Note: the PDK is modified. The flow below ran on IHP SG13G2 with a modified .lib file, in which the cells' delays, pin capacitances and power were randomly rescaled. The results are therefore not those of the original IHP SG13G2. The other PDK files (.lef, .gds, wire RC) are unchanged.

===== src/rtl/alu_pkg.sv =====
// Shared definitions for the auto-cycling 8-bit ALU and its result checker.
//
// Contents:
//   alu_op_e      - op encoding shared by the ALU and the checker (SUM..SHR)
//   OP_LAST       - highest op index; the ALU wraps from here back to OP_SUM
//   NUM_OPS       - number of ops / width of the candidate match vector
//   chk_state_e   - checker state (HUNT, LOCKED)
//   next_op()     - op that follows a given op in the 0..5 cycle
//   onehot_idx()  - index of the set bit in a one-hot match vector
package alu_pkg;

  typedef enum logic [2:0] {
    OP_SUM = 3'd0,
    OP_SUB = 3'd1,
    OP_AND = 3'd2,
    OP_OR  = 3'd3,
    OP_SHL = 3'd4,
    OP_SHR = 3'd5
  } alu_op_e;

  localparam logic [2:0] OP_LAST = 3'd5;
  localparam int unsigned NUM_OPS = 6;

  typedef enum logic {
    HUNT   = 1'b0,
    LOCKED = 1'b1
  } chk_state_e;

  function automatic logic [2:0] next_op(input logic [2:0] op);
    return (op == OP_LAST) ? 3'd0 : op + 3'd1;
  endfunction

  // Caller guarantees m is one-hot; the lowest set bit wins otherwise.
  function automatic logic [2:0] onehot_idx(input logic [NUM_OPS-1:0] m);
    logic [2:0] idx;
    idx = 3'd0;
    for (int i = NUM_OPS - 1; i >= 0; i--) begin
      if (m[i]) idx = 3'(i);
    end
    return idx;
  endfunction

endpackage


===== src/rtl/alu_candidates.sv =====
// Combinational reference for the ALU: computes every op's result for the given
// operands and flags which of them equal the observed result.
//
// Ports:
//   a, b   in  8  operands
//   r      in  8  observed result
//   match  out 6  match[i] set when op i applied to a/b yields r (all mod 256)
module alu_candidates
  import alu_pkg::*;
(
  input  logic [7:0]         a,
  input  logic [7:0]         b,
  input  logic [7:0]         r,
  output logic [NUM_OPS-1:0] match
);

  logic [7:0] cand [NUM_OPS];

  always_comb begin
    cand[OP_SUM] = a + b;
    cand[OP_SUB] = a - b;
    cand[OP_AND] = a & b;
    cand[OP_OR]  = a | b;
    cand[OP_SHL] = {a[6:0], 1'b0};
    cand[OP_SHR] = {1'b0, a[7:1]};
  end

  always_comb begin
    match = '0;
    for (int i = 0; i < NUM_OPS; i++) begin
      match[i] = (cand[i] == r);
    end
  end

endmodule


===== config.mk =====
export PLATFORM = ihp-sg13g2
export DESIGN_NAME = alu_candidates
export DESIGN_NICKNAME = d
export VERILOG_FILES = /design/src/rtl/alu_pkg.sv /design/src/rtl/alu_candidates.sv
export SDC_FILE = /design/constraint.sdc
export NUM_CORES = 1
export LEC_CHECK = 0
export ABC_AREA = 1
export BUFFER_PORTS_ARGS = -buffer_cell sg13g2_buf_2
export CAP_MARGIN = 20
export CORE_AREA = 20 20 83 86
export DETAILED_ROUTE_END_ITERATION = 8
export DIE_AREA = 0 0 103 106
export LIB_FILES = /design/modified/sg13g2_stdcell_typ_1p20V_25C.lib
export PLACE_DENSITY = 0.77
export SYNTH_ARGS = -nofsm -noshare
export SYNTH_HDL_FRONTEND = slang
export SYNTH_SLANG_ARGS = --single-unit

===== constraint.sdc =====
create_clock -name vclk -period 2.4
set_input_delay 0.48 -clock vclk [all_inputs]
set_output_delay 0.48 -clock vclk [all_outputs]
set_load 0.005 [all_outputs]

===== ihp-sg13g2_excerpts/config.mk =====
# Excerpt of ihp-sg13g2/config.mk
# The design's config.mk overrides what is set with ?=.
export DONT_USE_CELLS += \
sg13g2_lgcp_1 \
sg13g2_sighold \
sg13g2_slgcp_1 \
sg13g2_dfrbp_2
export CORE_MARGIN ?= 17.5
export PLACE_DENSITY ?= 0.65
export MIN_ROUTING_LAYER    ?= Metal2
export MAX_ROUTING_LAYER    ?= Metal5

===== ihp-sg13g2_excerpts/tech.lef =====
# Excerpt of ihp-sg13g2/lef/sg13g2_tech.lef
LAYER Metal1
  TYPE ROUTING ;
  DIRECTION HORIZONTAL ;
  PITCH 0.42 ;
  WIDTH 0.16 ;
END Metal1
LAYER Metal2
  TYPE ROUTING ;
  DIRECTION VERTICAL ;
  PITCH 0.48 ;
  WIDTH 0.20 ;
END Metal2
LAYER Metal3
  TYPE ROUTING ;
  DIRECTION HORIZONTAL ;
  PITCH 0.42 ;
  WIDTH 0.20 ;
END Metal3
LAYER Metal4
  TYPE ROUTING ;
  DIRECTION VERTICAL ;
  PITCH 0.48 ;
  WIDTH 0.20 ;
END Metal4
LAYER Metal5
  TYPE ROUTING ;
  DIRECTION HORIZONTAL ;
  PITCH 0.42 ;
  WIDTH 0.20 ;
END Metal5
# Excerpt of ihp-sg13g2/lef/sg13g2_stdcell.lef
SITE CoreSite
  CLASS CORE ;
  SIZE 0.48 BY 3.78 ;
END CoreSite

===== ihp-sg13g2_excerpts/setRC.tcl =====
# Excerpt of ihp-sg13g2/setRC.tcl
# kohm/um and pF/um, for estimates until the routed wires are extracted.
set_layer_rc -layer Metal2 -resistance 2.53519E-03 -capacitance 1.69121E-04
set_layer_rc -layer Metal3 -resistance 1.54329E-03 -capacitance 1.82832E-04
set_layer_rc -layer Metal4 -resistance 6.31424E-04 -capacitance 1.66454E-04
set_layer_rc -layer Metal5 -resistance 6.84051E-04 -capacitance 8.57431E-05
set_wire_rc -signal -resistance 2.07259E-03 -capacitance 1.73072E-04
set_wire_rc -clock -resistance 2.48603E-03 -capacitance 1.44812E-04

===== ihp-sg13g2_excerpts/modified/cells.lib =====
/* Modified .lib (not the original IHP SG13G2 values) */
/* An excerpt, not the whole library; the values are the modified ones that the flow read. It holds,
   for a selection of cell families, the type with the most instances after synthesis (run 1). It
   also covers part of the worst setup path after synthesis (run 1). Some of that path's arcs have
   their delay table, with only the index points near the path's slews and loads. Where several
   tables fit an arc's edges, the slowest sets its delay; tables that set no delay on this path are
   left out. Further tables are examples, with their first few index points only. Everything else is
   left out. */
/* /design/modified/sg13g2_stdcell_typ_1p20V_25C.lib (modified) */
library (sg13g2_stdcell_typ_1p20V_25C) {
  delay_model : table_lookup;
  capacitive_load_unit (1,pf);
  leakage_power_unit : "1pW";
  time_unit : "1ns";
  voltage_unit : "1V";
  nom_voltage : 1.2;
  power_lut_template (POWER_7x7ds1) {
    variable_1 : input_transition_time;
    variable_2 : total_output_net_capacitance;
  }
  lu_table_template (TIMING_DELAY_7x7ds1) {
    variable_1 : input_net_transition;
    variable_2 : total_output_net_capacitance;
  }
  cell (sg13g2_a22oi_1) {
    area : 10.8486;
    cell_leakage_power : 197.188;
    pin (Y) {
      direction : "output";
      function : "!((A1*A2)+(B1*B2))";
      timing () {
        related_pin : "A1";
        timing_sense : negative_unate;
        timing_type : combinational;
        cell_rise (TIMING_DELAY_7x7ds1) {
          index_1 ("0.0186, 0.0966, 0.174");
          index_2 ("0.001, 0.0234");
          values ( \
            "0.0730017, 0.250493", \
            "0.110738, 0.295456", \
            "0.133178, 0.332882" \
          );
        }
      }
    }
    pin (A1) {
      direction : "input";
      capacitance : 0.00391055;
    }
    pin (A2) {
      direction : "input";
      capacitance : 0.00390057;
    }
    pin (B1) {
      direction : "input";
      capacitance : 0.00382772;
    }
    pin (B2) {
      direction : "input";
      capacitance : 0.00379939;
    }
  }
  cell (sg13g2_and4_1) {
    area : 14.5152;
    cell_leakage_power : 271.917;
    pin (X) {
      direction : "output";
      function : "(A*B*C*D)";
      timing () {
        related_pin : "A";
        timing_sense : positive_unate;
        timing_type : combinational;
        cell_rise (TIMING_DELAY_7x7ds1) {
          index_1 ("0.0186, 0.0966");
          index_2 ("0.001, 0.0234, 0.039");
          values ( \
            "0.145642, 0.251712, 0.310039", \
            "0.184141, 0.291089, 0.349312" \
          );
        }
      }
    }
    pin (A) {
      direction : "input";
      capacitance : 0.00258305;
    }
    pin (B) {
      direction : "input";
      capacitance : 0.00272041;
    }
    pin (C) {
      direction : "input";
      capacitance : 0.0027154;
    }
    pin (D) {
      direction : "input";
      capacitance : 0.00272407;
    }
  }
  cell (sg13g2_buf_8) {
    area : 23.5872;
    cell_leakage_power : 1420.01;
    pin (X) {
      direction : "output";
      function : "A";
      timing () {
        related_pin : "A";
        timing_sense : positive_unate;
        timing_type : combinational;
        cell_fall (TIMING_DELAY_7x7ds1) {
          index_1 ("0.0186, 0.0966");
          index_2 ("0.001, 0.1872");
          values ( \
            "0.0869963, 0.177446", \
            "0.138273, 0.230392" \
          );
        }
      }
    }
    pin (A) {
      direction : "input";
      capacitance : 0.0099363;
    }
  }
  cell (sg13g2_inv_1) {
    area : 5.4432;
    cell_leakage_power : 160.658;
    pin (Y) {
      direction : "output";
      function : "!(A)";
      timing () {
        related_pin : "A";
        timing_sense : negative_unate;
        timing_type : combinational;
        cell_rise (TIMING_DELAY_7x7ds1) {
          index_1 ("0.0186, 0.0966");
          index_2 ("0.001, 0.0234");
          values ( \
            "0.0232381, 0.0959335", \
            "0.0450117, 0.143938" \
          );
        }
      }
      internal_power () {
        related_pin : "A";
        rise_power (POWER_7x7ds1) {
          index_1 ("0.0186, 0.0966");
          index_2 ("0.001, 0.0234");
          values ( \
            "0.00286972, 0.00369028", \
            "0.00286887, 0.00323351" \
          );
        }
      }
    }
    pin (A) {
      direction : "input";
      capacitance : 0.00298215;
    }
  }
  cell (sg13g2_nand2_1) {
    area : 7.2576;
    cell_leakage_power : 172.241;
    pin (Y) {
      direction : "output";
      function : "!(A*B)";
      timing () {
        related_pin : "A";
        timing_sense : negative_unate;
        timing_type : combinational;
        cell_fall (TIMING_DELAY_7x7ds1) {
          index_1 ("0.0186, 0.0966");
          index_2 ("0.001, 0.0234");
          values ( \
            "0.0379881, 0.156419", \
            "0.0666933, 0.208655" \
          );
        }
      }
    }
    pin (A) {
      direction : "input";
      capacitance : 0.00435775;
    }
    pin (B) {
      direction : "input";
      capacitance : 0.00449696;
    }
  }
  cell (sg13g2_nor2_1) {
    area : 7.2576;
    cell_leakage_power : 103.654;
    pin (Y) {
      direction : "output";
      function : "!(A+B)";
      timing () {
        related_pin : "B";
        timing_sense : negative_unate;
        timing_type : combinational;
        cell_rise (TIMING_DELAY_7x7ds1) {
          index_1 ("0.0186, 0.0966");
          index_2 ("0.001, 0.0234");
          values ( \
            "0.0322538, 0.152774", \
            "0.0530697, 0.184901" \
          );
        }
      }
      internal_power () {
        related_pin : "B";
        rise_power (POWER_7x7ds1) {
          index_1 ("0.0186, 0.0966, 0.174");
          index_2 ("0.001, 0.0234");
          values ( \
            "0.00405789, 0.00481687", \
            "0.00390635, 0.00435673", \
            "0.00418627, 0.00431655" \
          );
        }
      }
    }
    pin (A) {
      direction : "input";
      capacitance : 0.0035576;
    }
    pin (B) {
      direction : "input";
      capacitance : 0.0034153;
    }
  }
  cell (sg13g2_nor2b_2) {
    area : 12.7008;
    pin (Y) {
      direction : "output";
      function : "!(A+!B_N)";
      timing () {
        related_pin : "A";
        timing_sense : negative_unate;
        timing_type : combinational;
        cell_rise (TIMING_DELAY_7x7ds1) {
          index_1 ("0.0186, 0.0966, 0.174");
          index_2 ("0.001, 0.0468, 0.078");
          values ( \
            "0.0279569, 0.151895, 0.233954", \
            "0.0466878, 0.184041, 0.266227", \
            "0.0561499, 0.214598, 0.297956" \
          );
        }
        cell_fall (TIMING_DELAY_7x7ds1) {
          index_1 ("0.0186, 0.0966, 0.174");
          index_2 ("0.001, 0.0468");
          values ( \
            "0.0182475, 0.0693528", \
            "0.0357589, 0.111395", \
            "0.0449734, 0.143011" \
          );
        }
      }
    }
    pin (A) {
      direction : "input";
      capacitance : 0.00663583;
    }
    pin (B_N) {
      direction : "input";
      capacitance : 0.00313615;
    }
  }
  cell (sg13g2_o21ai_1) {
    area : 9.072;
    cell_leakage_power : 255.813;
    pin (Y) {
      direction : "output";
      function : "!((A1+A2)*B1)";
      timing () {
        related_pin : "A1";
        timing_sense : negative_unate;
        timing_type : combinational;
        cell_rise (TIMING_DELAY_7x7ds1) {
          index_1 ("0.0186, 0.0966");
          index_2 ("0.001, 0.0234");
          values ( \
            "0.0581521, 0.194555", \
            "0.082953, 0.222748" \
          );
        }
      }
    }
    pin (A1) {
      direction : "input";
      capacitance : 0.00421444;
    }
    pin (A2) {
      direction : "input";
      capacitance : 0.00417575;
    }
    pin (B1) {
      direction : "input";
      capacitance : 0.00401204;
    }
  }
  cell (sg13g2_xnor2_1) {
    area : 14.5152;
    cell_leakage_power : 373.953;
    pin (Y) {
      direction : "output";
      function : "!(A^B)";
      internal_power () {
        related_pin : "B";
        rise_power (POWER_7x7ds1) {
          index_1 ("0.0186, 0.0966, 0.174");
          index_2 ("0.001, 0.0234, 0.039");
          values ( \
            "0.00851149, 0.00847611, 0.00828301", \
            "0.00815069, 0.00831938, 0.00827839", \
            "0.00815666, 0.00833429, 0.00827545" \
          );
        }
      }
    }
    pin (A) {
      direction : "input";
      capacitance : 0.00567801;
    }
    pin (B) {
      direction : "input";
      capacitance : 0.00513919;
    }
  }
  cell (sg13g2_xor2_1) {
    area : 14.5152;
    pin (X) {
      direction : "output";
      function : "(A^B)";
      timing () {
        related_pin : "B";
        timing_sense : positive_unate;
        timing_type : combinational;
        when : "!A";
        cell_fall (TIMING_DELAY_7x7ds1) {
          index_1 ("0.0186, 0.0966, 0.174");
          index_2 ("0.001, 0.0234");
          values ( \
            "0.0769163, 0.134782", \
            "0.106569, 0.165807", \
            "0.126761, 0.18749" \
          );
        }
      }
    }
    pin (A) {
      direction : "input";
      capacitance : 0.00580272;
    }
    pin (B) {
      direction : "input";
      capacitance : 0.00518697;
    }
  }
}

(results with the modified .lib)
# Cells and area after synthesis (run 1), for the excerpt's cell types
synth_cells_by_type:
  columns: ["cell", "n", "area_um2"]
  rows:
  - ["nor2_1", 35, 254.0]
  - ["xnor2_1", 25, 362.9]
  - ["inv_1", 25, 136.1]
  - ["nand2_1", 15, 108.9]
  - ["o21ai_1", 10, 90.7]
  - ["xor2_1", 8, 116.1]
  - ["nor2b_2", 7, 88.9]
  - ["a22oi_1", 6, 65.1]
  - ["buf_8", 1, 23.6]
  - ["and4_1", 1, 14.5]
  - ["other types (16)", 49, 513.5]
  - ["total", 182, 1774.3]

# Cell delays on the worst setup path before layout (run 1)
# OpenSTA, ideal clock, no wires.
synth_launch:
  kind: "input to output"
  input_arrival_ns: 0.4800
synth_path_arcs:
  columns: ["cell", "pins", "edges", "input_transition_ns", "output_load_pF", "arc_delay_ns"]
  rows:
  - ["buf_8", "A to X", "fall to fall", 0.0000, 0.0433, 0.0952]
  - ["xor2_1", "B to X", "fall to fall", 0.0429, 0.0033, 0.0922]
  - ["nor2_1", "B to Y", "fall to rise", 0.0435, 0.0068, 0.0711]
  - ["nor2b_2", "A to Y", "rise to fall", 0.0712, 0.0084, 0.0410]
  - ["nor2b_1", "A to Y", "fall to rise", 0.0287, 0.0068, 0.0666]
  - ["nor2b_2", "A to Y", "rise to fall", 0.0694, 0.0124, 0.0464]
  - ["nor2b_1", "B_N to Y", "fall to fall", 0.0340, 0.0033, 0.0648]
  - ["nor2_1", "B to Y", "fall to rise", 0.0392, 0.0044, 0.0566]
  - ["nand2_1", "A to Y", "rise to fall", 0.0534, 0.0033, 0.0640]
  - ["nor3_1", "C to Y", "fall to rise", 0.0477, 0.0047, 0.0887]
  - ["nand2_1", "B to Y", "rise to fall", 0.0924, 0.0064, 0.1056]
  - ["nor2b_2", "A to Y", "fall to rise", 0.0725, 0.0047, 0.0516]
  - ["nand2_1", "B to Y", "rise to fall", 0.0432, 0.0033, 0.0667]
  - ["nor2_1", "B to Y", "fall to rise", 0.0497, 0.0050, 0.0629]
synth_path_end:
  arrival_time_ns: 1.4536
  required_ns: 1.9200
  slack_ns: 0.4664

(results with the modified .lib)
==> PnR_summary.wiki, run 1 <==
{| class="wikitable"
! Metric !! Value
|-
| Net count after synthesis || 206
|-
| # clk buffers || 0
|-
| Core region area || 0.00377 mm²
|-
| Maximum net fanout on the critical path || 6
|-
| Inserted Diodes || 0
|-
| Vias in the first global route || 1,178
|-
| Part of the Yosys area used for sequential elements || 0%
|-
| Fraction of post-synthesis cell area in the top cell type by area || 20.5%
|-
| Pins over their fanout limit || 0
|-
| Slew at the pin closest to its max-slew limit || 0.201 ns
|-
| Detailed-routing iteration count for the pre-antenna-repair pass || 4
|-
| Number of antenna violations at the first check in global routing || 0
|-
| Total overflow reported by the global router || 0
|-
| GP Congestion || 0.511
|-
| Switching fraction of total power || 46.2%
|-
| Min cycle time layout || 2.28 ns
|-
| Setup Crit Path Kind || in2out
|-
| PwrDens || 106 mW/mm²
|-
| Sw Pwr || 0.101 mW
|-
| Routed Antenna Nets || 0
|-
| Signal arrival time at the worst endpoint || 1.80 ns
|-
| Max-cap violations || 0
|-
| Sum of negative setup slack || 0 ns
|-
| Endpoint kind of the worst setup timing path || primary output
|-
| Run status || complete, no violations
|-
| Hold Violations, Final || 0
|-
| Power drawn by the sequential cells || 0 mW
|-
| Quantity of hold-fixing buffers added after cts || 0
|-
| Sequential cell area || 0 µm²
|-
| Leading cell types in the layout, fill and taps excluded || sg13g2_nor2_1, sg13g2_buf_2, sg13g2_xnor2_1, sg13g2_inv_1, sg13g2_nand2_1
|-
| Peak supply drop || 0.754 mV
|-
| Routed length per instance || 18.3 µm
|-
| DR DRC count || 0
|-
| Standby leakage power || 247 nW
|-
| Register share of total power || 0%
|-
| Pwr Total || 0.218 mW
|-
| Share of final-layout standard cells stronger than drive strength 1 || 25.4%
|-
| Worst slack, placed || 0.0484 ns
|-
| Post-Route WL || 3900 µm
|-
| Final setup viols || 0
|-
| Routed vias/inst || 5.22
|-
| Warnings, synthesis || 0
|-
| Synthesized netlist cell count || 182
|-
| Detailed placer's ending HPWL || 3350 µm
|-
| Path category of the worst min-delay check || in2out
|-
| Total global-route track usage || 4.80%
|-
| Die Ht || 106 µm
|-
| Number of flip-flops and latches || 0
|-
| Area contributors post-synth || sg13g2_xnor2_1, sg13g2_nor2_1, sg13g2_inv_1
|-
| Via count of the routed design || 1,111
|-
| Int Power || 0.117 mW
|-
| Die outline width || 103 µm
|-
| Initial cell density of the core || 47.0%
|-
| Post-synth cell types || 26
|-
| Combinational logic power || 0.218 mW
|-
| Cell Rows || 16
|-
| Worst rel slew slack || 92.0%
|-
| Die area || 0.0109 mm²
|-
| Largest net degree at the start of global routing || 9
|-
| Final standard cell utilization of the core || 54.7%
|-
| Input/output buffers || 30
|-
| Most common cell after layout, fill and taps aside || sg13g2_nor2_1
|-
| Syn avg cell area || 9.75 µm²
|-
| Synthesized area || 0.00177 mm²
|-
| Achievable Freq || 439 MHz
|-
| Post-layout worst setup margin || 0.121 ns
|-
| Combinational cell fraction of total power || 99.9%
|-
| Synth-to-layout area growth || 16.3%
|-
| Worst hold stages || 4
|-
| Tapcell Cnt || 0
|-
| Top-Level Pins || 30
|-
| Max-slew violations || 0
|-
| Data required time at the worst endpoint || 1.92 ns
|-
| Top power group || combinational logic
|-
| Crit path launch type || primary input
|-
| Fin crit share || 95.0%
|-
| Synth area leader || sg13g2_xnor2_1
|-
| Drt first-iter violations || 96
|-
| Total Nets Final || 239
|-
| Global-route wire length before repair || 6270 µm
|}
layout make-up:
type,instances,area (µm²)
inverters,27,154
fillers,242,1710
multi-input cells,153,1600
repair buffers,33,307
cell usage after synthesis:
master	count
sg13g2_a21oi_1	2
sg13g2_a221oi_1	3
sg13g2_a22oi_1	6
sg13g2_and3_1	1
sg13g2_and4_1	1
sg13g2_buf_2	1
sg13g2_buf_8	1
sg13g2_inv_1	25
sg13g2_inv_2	1
sg13g2_inv_4	1
sg13g2_nand2_1	15
sg13g2_nand2b_1	3
sg13g2_nand2b_2	1
sg13g2_nand3_1	1
sg13g2_nand3b_1	1
sg13g2_nand4_1	1
sg13g2_nor2_1	35
sg13g2_nor2_2	8
sg13g2_nor2b_1	9
sg13g2_nor2b_2	7
sg13g2_nor3_1	9
sg13g2_nor3_2	2
sg13g2_nor4_1	5
sg13g2_o21ai_1	10
sg13g2_xnor2_1	25
sg13g2_xor2_1	8
cell families after synthesis:
logic type | count (synthesis) | share of synthesized area, %
AND/OR/NAND/NOR | 99 | 50.2
buffers and inverters | 29 | 10.5
AO/OA/AOI/OAI | 21 | 12.3
XOR/XNOR | 33 | 27.0
power by group through the flow:
stage	combinational [mW]	sequential (mW)	clock (mW)
global route	0.236	0	0
floorplan	0.166	0	0
global placement	0.210	0	0
CTS	0.211	0	0
detailed placement	0.210	0	0
routing by layer:
metal	GRT usage [%]	routed length, µm	share of wire (%)
Metal2	12.0	2070	53
Metal3	7.83	1760	45
Metal4	0	72	1.8
Metal5	0	0	0
through the flow:
stage / std cells / cell area [µm²] / hold slack (ns)
floorplan: 182 / 1770 / 1.06
CTS: 210 / 2010 / 1.33
detailed placement: 210 / 2010 / 1.32
global placement: 210 / 2010 / 1.33
global route: 213 / 2060 / 1.35
finish: 213 / 2060 / 1.32
worst max-delay path, stage by stage:
cell	delay (ns)
sg13g2_buf_4	0.13
sg13g2_nor2_2	0.07
sg13g2_nand2b_2	0.15
sg13g2_xnor2_1	0.14
sg13g2_buf_2	0.15
sg13g2_a21oi_1	0.12
sg13g2_o21ai_1	0.06
sg13g2_nor3_1	0.11
sg13g2_o21ai_1	0.08
sg13g2_nor2b_2	0.05
sg13g2_nand2_1	0.08
sg13g2_nor2_1	0.06
sg13g2_buf_2	0.11
timing repair:
action                                  in CTS  in global routing
gates resized for setup                      0                  6
setup buffers                                0                  3
endpoints found under the setup margin       0                  2
final timing paths:
check | from | endpoint | slack [ns]
worst min-delay path | a[4] | match[4] | 1.32
worst max-delay path | a[3] | match[0] | 0.12
(Power assumes the default switching activity.)
==> inputs of run 2 (changes only) <==
GPL_TIMING_DRIVEN = 0   (was unset)
MAX_ROUTING_LAYER = Metal4   (was unset)
(results with the modified .lib)
==> run 2 against run 1 <==
Net effect:
- count of clock-buffer cells in the layout did not move
- core utilization fell by 0.29 points
- via count rose by 3.0%
- setup slack got worse by 0.032 ns
- total power fell by 0.28%
- combinational power barely moved
- highest routed layer unchanged
- die area did not move
- worst hold slack got worse by 0.0057 ns
- wire length fell by 3.2%
==> PnR_summary.wiki, run 2 (synthesized netlist as in run 1, its figures left out) <==
{| class="wikitable"
! Metric !! Value
|-
| PwrDens || 106 mW/mm²
|-
| Setup Crit Path Kind || in2out
|-
| DR DRC count || 0
|-
| Achievable Freq || 433 MHz
|-
| Core region area || 0.00377 mm²
|-
| Crit path launch type || primary input
|-
| Initial cell density of the core || 47.0%
|-
| Routed Antenna Nets || 0
|-
| Standby leakage power || 246 nW
|-
| Cell Rows || 16
|-
| Routed length per instance || 18.0 µm
|-
| Register share of total power || 0%
|-
| Signal arrival time at the worst endpoint || 1.83 ns
|-
| Int Power || 0.117 mW
|-
| Inserted Diodes || 0
|-
| Total Nets Final || 236
|-
| Switching fraction of total power || 46.2%
|-
| # clk buffers || 0
|-
| Largest net degree at the start of global routing || 9
|-
| Metal3 Track Usage GR || 7.74%
|-
| Detailed-routing iteration count for the pre-antenna-repair pass || 4
|-
| Synth-to-layout area growth || 15.6%
|-
| Global-route wire length before repair || 6310 µm
|-
| Routed vias/inst || 5.45
|-
| Number of flip-flops and latches || 0
|-
| Power drawn by the sequential cells || 0 mW
|-
| Post-Route WL || 3770 µm
|-
| Endpoint kind of the worst setup timing path || primary output
|-
| Die outline width || 103 µm
|-
| Hold path start || a[4]
|-
| Die Ht || 106 µm
|-
| Worst hold stages || 4
|-
| Total overflow reported by the global router || 0
|-
| Combinational logic power || 0.218 mW
|-
| Metal2 capacity usage during global routing || 12.3%
|-
| Tapcell Cnt || 0
|-
| Vias in the first global route || 1,172
|-
| Share of final-layout standard cells stronger than drive strength 1 || 26.2%
|-
| Sum of negative setup slack || 0 ns
|-
| Fin crit share || 96.3%
|-
| Setup fix buffers added after clock tree synthesis || 0
|-
| Leading cell types in the layout, fill and taps excluded || sg13g2_nor2_1, sg13g2_buf_2, sg13g2_xnor2_1, sg13g2_inv_1, sg13g2_nand2_1
|-
| Pwr Total || 0.218 mW
|-
| Top power group || combinational logic
|-
| Worst hold endpoint || match[4]
|-
| Final setup viols || 0
|-
| Top-Level Pins || 30
|-
| Most common cell after layout, fill and taps aside || sg13g2_nor2_1
|-
| Sw Pwr || 0.101 mW
|-
| Unrepaired setup endpoints after global routing || true
|-
| Pins over their fanout limit || 0
|-
| Slew at the pin closest to its max-slew limit || 0.222 ns
|-
| Min cycle time layout || 2.31 ns
|-
| Peak supply drop || 0.646 mV
|-
| Sequential cell area || 0 µm²
|-
| Data required time at the worst endpoint || 1.92 ns
|-
| Hold Violations, Final || 0
|-
| Max-cap violations || 0
|-
| GP Congestion || 0.636
|-
| Maximum net fanout on the critical path || 6
|-
| Combinational cell fraction of total power || 99.9%
|-
| Number of antenna violations at the first check in global routing || 0
|-
| GRT busiest layer || Metal2
|-
| Fill cell total of the finished layout || 249
|-
| Worst rel slew slack || 91.1%
|-
| Max-slew violations || 0
|-
| Input/output buffers || 28
|-
| Detailed placer's ending HPWL || 3360 µm
|-
| Total global-route track usage || 6.79%
|-
| Drt first-iter violations || 71
|-
| Path category of the worst min-delay check || in2out
|-
| Die area || 0.0109 mm²
|-
| GR Metal4 Demand/Resource || 0%
|-
| Via count of the routed design || 1,144
|-
| Run status || complete, no violations
|}
-- run 2: cell types whose count changed in the layout (fill, tap and decap cells not counted) --
cell	previous run	this run
sg13g2_a21oi_2	0	1
sg13g2_buf_8	0	1
sg13g2_buf_4	2	0
sg13g2_buf_1	2	0
sg13g2_a21oi_1	2	1
sg13g2_nor2b_1	9	8
sg13g2_nor2b_2	7	8
-- run 2: area by class of cell --
| class | instances | area (µm²) | share of cell area, % |
|---|---|---|---|
| timing repair buffer | 28 | 254 | 12.4 |
| multi-input combinational | 153 | 1610 | 78.5 |
| buffer | 2 | 32.7 | 1.59 |
| inverter | 27 | 154 | 7.52 |
-- run 2: how the worst max path moves through the flow --
stage	start	to	slack (ns)	depth (start not counted)
floorplan	a[1]	match[1]	0.47	14
global placement	a[3]	match[1]	0.07	13
detailed placement	a[3]	match[1]	0.04	13
CTS	a[3]	match[1]	0.04	13
global route	a[3]	match[1]	-0.004	13
finish	a[3]	match[1]	0.09	13
-- run 2: stage by stage --
step	utilization [%]	std cells	hold slack [ns]	setup WS (ns)	area [µm²]
finish	54.4	210	1.32	0.0893	2050
global placement	53.8	210	1.32	0.0662	2030
global route	54.4	210	1.35	-0.00380	2050
floorplan	-	182	1.06	0.466	1770
detailed placement	53.8	210	1.32	0.0412	2030
CTS	53.8	210	1.32	0.0394	2030
-- run 2: power groups by stage --
stage	clock, mW	sequential (mW)	combinational [mW]
after floorplan	0	0	0.166
after global placement	0	0	0.210
after detailed placement	0	0	0.211
after CTS	0	0	0.212
after global routing	0	0	0.236
-- run 2: routing by layer --
layer | wire, µm | vias to the layer above
Metal1 | - | 638
Metal2 | 2030 | 497
Metal3 | 1720 | 9
Metal4 | 17 | 0
Metal5 | 0 | -
-- run 2: what timing repair did --
action / CTS / global route
setup endpoints to repair: 0 / 2
resized for setup: 0 / 5
hold buffers: 0 / 0
-- run 2: critical path, cell delays in order --
cell	delay (ns)
sg13g2_buf_2	0.15
sg13g2_nor2_2	0.12
sg13g2_nand2b_2	0.15
sg13g2_xnor2_1	0.19
sg13g2_nor2b_1	0.07
sg13g2_nor2_1	0.06
sg13g2_nand2_1	0.09
sg13g2_nor3_2	0.10
sg13g2_nand2_1	0.11
sg13g2_nor2b_2	0.07
sg13g2_nand2_1	0.08
sg13g2_nor2_1	0.06
sg13g2_buf_2	0.11
==> inputs of run 3 (changes only) <==
ABC_AREA = unset   (was 1)
CORE_AREA = unset   (was 20 20 83 86)
CORE_MARGIN = 20   (was unset)
CORE_UTILIZATION = 55   (was unset)
DIE_AREA = unset   (was 0 0 103 106)
PLACE_DENSITY = 0.86   (was 0.77)
clock period = 2.58 ns   (was 2.4 ns; I/O delays follow)
(results with the modified .lib)
==> run 3 against run 2 <==
Net effect:
- the flow now finishes with violations (setup timing)
- via count is 37% higher
- non-clock buffer count is 20 higher
- flip-flop and latch count stayed put
- critical path type unchanged
- cell count is 20% higher
- wire length is 42% higher
- first-iteration DRC count is 37% lower
==> PnR_summary.wiki, run 3 <==
{| class="wikitable"
! Metric !! Value
|-
| Die outline width || 106 µm
|-
| Sw Pwr || 0.127 mW
|-
| Achievable Freq || 383 MHz
|-
| Inserted Diodes || 0
|-
| Input/output buffers || 22
|-
| Drt first-iter violations || 45
|-
| Leading cell types in the layout, fill and taps excluded || sg13g2_xnor2_1, sg13g2_buf_2, sg13g2_nor2_1
|-
| Routed length per instance || 21.2 µm
|-
| Signal arrival time at the worst endpoint || 2.10 ns
|-
| Share of final-layout standard cells stronger than drive strength 1 || 21.3%
|-
| Via count of the routed design || 1,568
|-
| Unrepaired setup endpoints after global routing || true
|-
| Power drawn by the sequential cells || 0 mW
|-
| Standby leakage power || 180 nW
|-
| DR DRC count || 0
|-
| Most common cell after layout, fill and taps aside || sg13g2_xnor2_1
|-
| Net count after synthesis || 241
|-
| Sequential cell area || 0 µm²
|-
| Global-route wire length before repair || 8870 µm
|-
| Multi-input combinational cell area || 0.00215 mm²
|-
| Total overflow reported by the global router || 0
|-
| Synthesized netlist cell count || 217
|-
| Max-cap violations || 0
|-
| Min cycle time layout || 2.61 ns
|-
| GRT busiest layer || Metal2
|-
| Tapcell Cnt || 0
|-
| Largest net degree at the start of global routing || 9
|-
| Initial cell density of the core || 60.2%
|-
| Pwr Total || 0.265 mW
|-
| Combinational logic power || 0.265 mW
|-
| Total global-route track usage || 9.33%
|-
| GR Metal4 Demand/Resource || 0%
|-
| Top power group || combinational logic
|-
| # clk buffers || 0
|-
| Switching fraction of total power || 47.9%
|-
| Metal3 layer wire length in the routed design || 2400 µm
|-
| Syn avg cell area || 11.0 µm²
|-
| Total Nets Final || 279
|-
| Most frequent cells after synthesis || sg13g2_xnor2_1, sg13g2_nand2_1, sg13g2_nor2_1
|-
| Final standard cell utilization of the core || 72.1%
|-
| Fin crit share || 101%
|-
| Pins over their fanout limit || 0
|-
| Int Power || 0.138 mW
|-
| Worst hold slack after final layout || 1.33 ns
|-
| Worst-path cell chain || buf_2, buf_4, buf_8, nand2_1, a221oi_1, or4_1, buf_8, and2_1, nor3_1, a21o_1, nor4_2, buf_2
|-
| PwrDens || 92.3 mW/mm²
|-
| Fraction of post-synthesis cell area in the top cell type by area || 18.8%
|-
| Synth area leader || sg13g2_xnor2_1
|-
| GP Congestion || 0.658
|-
| Post-synth cell types || 29
|-
| Quantity of hold-fixing buffers added after cts || 0
|-
| Combinational cell fraction of total power || 100.0%
|-
| Worst rel slew slack || 85.9%
|-
| Detailed-routing iteration count for the pre-antenna-repair pass || 4
|-
| Master of the slowest instance on the critical path || sg13g2_a221oi_1
|-
| Number of antenna violations at the first check in global routing || 0
|-
| Setup Crit Path Kind || in2out
|-
| Cell Rows || 16
|-
| Number of flip-flops and latches || 0
|-
| Post-layout worst setup margin || -0.0333 ns
|-
| Longest individual stage delay on the worst path || 0.19 ns
|-
| Run status || complete, but fails checks
|-
| Hold Violations, Final || 0
|-
| Detail Route Metal4 WL || 161 µm
|-
| Metal2 capacity usage during global routing || 17.7%
|-
| Area contributors post-synth || sg13g2_xnor2_1, sg13g2_xor2_1, sg13g2_nand2_1
|-
| Maximum net fanout on the critical path || 8
|-
| Final setup viols || 1
|-
| Vias in the first global route || 1,494
|-
| Violated checks || setup timing
|-
| Endpoint kind of the worst setup timing path || primary output
|-
| Cell with the most instances after synthesis || sg13g2_xnor2_1
|-
| Detailed-routing wirelength on Metal2 || 2800 µm
|-
| Path category of the worst min-delay check || in2out
|-
| Register share of total power || 0%
|-
| Metal3 Track Usage GR || 10.0%
|-
| Slew at the pin closest to its max-slew limit || 0.353 ns
|-
| Warnings, synthesis || 0
|-
| Die Ht || 106 µm
|-
| Core region area || 0.00398 mm²
|-
| Detailed placer's ending HPWL || 4310 µm
|-
| Data required time at the worst endpoint || 2.06 ns
|-
| Fill cell total of the finished layout || 219
|-
| Max-slew violations || 0
|-
| Die area || 0.0112 mm²
|-
| Synth-to-layout area growth || 19.7%
|-
| Top-Level Pins || 30
|-
| Post-Route WL || 5360 µm
|-
| Peak supply drop || 0.568 mV
|-
| Crit path launch type || primary input
|-
| Routed vias/inst || 6.20
|-
| Routed Antenna Nets || 0
|-
| Synthesized area || 0.00240 mm²
|-
| Part of the Yosys area used for sequential elements || 0%
|}
[run 3: final cells by class]
cell class	count	area share [%]
buffer	14	8.99
inverter	8	1.58
multi-input combinational	195	74.9
timing repair buffer	36	14.5
[run 3: worst max-delay path: cells and delay by family]
kind | cells | cell delay [ns]
compound gates | 2 | 0.36
simple gates | 5 | 0.56
buf+inv | 5 | 0.65
[run 3: power by group through the flow]
stage	Sequential, mW	Clock, mW	Combinational, mW
after floorplan	0	0	0.192
after global placement	0	0	0.234
after detailed placement	0	0	0.241
after CTS	0	0	0.257
after global routing	0	0	0.283
[run 3: kinds of logic (layout without fill, tap and decap cells)]
kind of cell | count (synthesis) | count (layout) | share of synthesized area (%)
AO/OA/AOI/OAI | 41 | 41 | 17.3
XOR/XNOR | 50 | 50 | 30.3
buffers and inverters | 22 | 58 | 11.7
multiplexers | 6 | 6 | 4.70
AND/OR/NAND/NOR | 98 | 98 | 36.0
[run 3: worst paths after layout]
check | endpoint | cells past startpoint | slack [ns] | from
setup / recovery | match[0] | 12 | -0.03 | b[3]
hold / removal | match[5] | 3 | 1.33 | r[7]
[run 3: per-layer routing]
layer | vias to the layer above | part of all wire, %
Metal4 | 0 | 3.0
Metal2 | 711 | 52
Metal3 | 46 | 45
Metal1 | 811 | -
Metal5 | - | 0
[run 3: through the flow]
stage,instance area [µm²],setup slack (ns),TNS [ns],std cells
after floorplan,2400,0.256,0,217
after global placement,2590,-0.0253,-0.0317,239
after detailed placement,2660,-0.375,-0.468,248
after CTS,2830,-0.0308,-0.0308,252
after global routing,2870,-0.194,-0.286,253
final,2870,-0.0333,-0.0333,253
[run 3: repair_timing]
action / CTS / global route
setup buffers: 4 / 1
pin swaps: 7 / 6
setup endpoints to repair: 2 / 2
resized for setup: 23 / 5
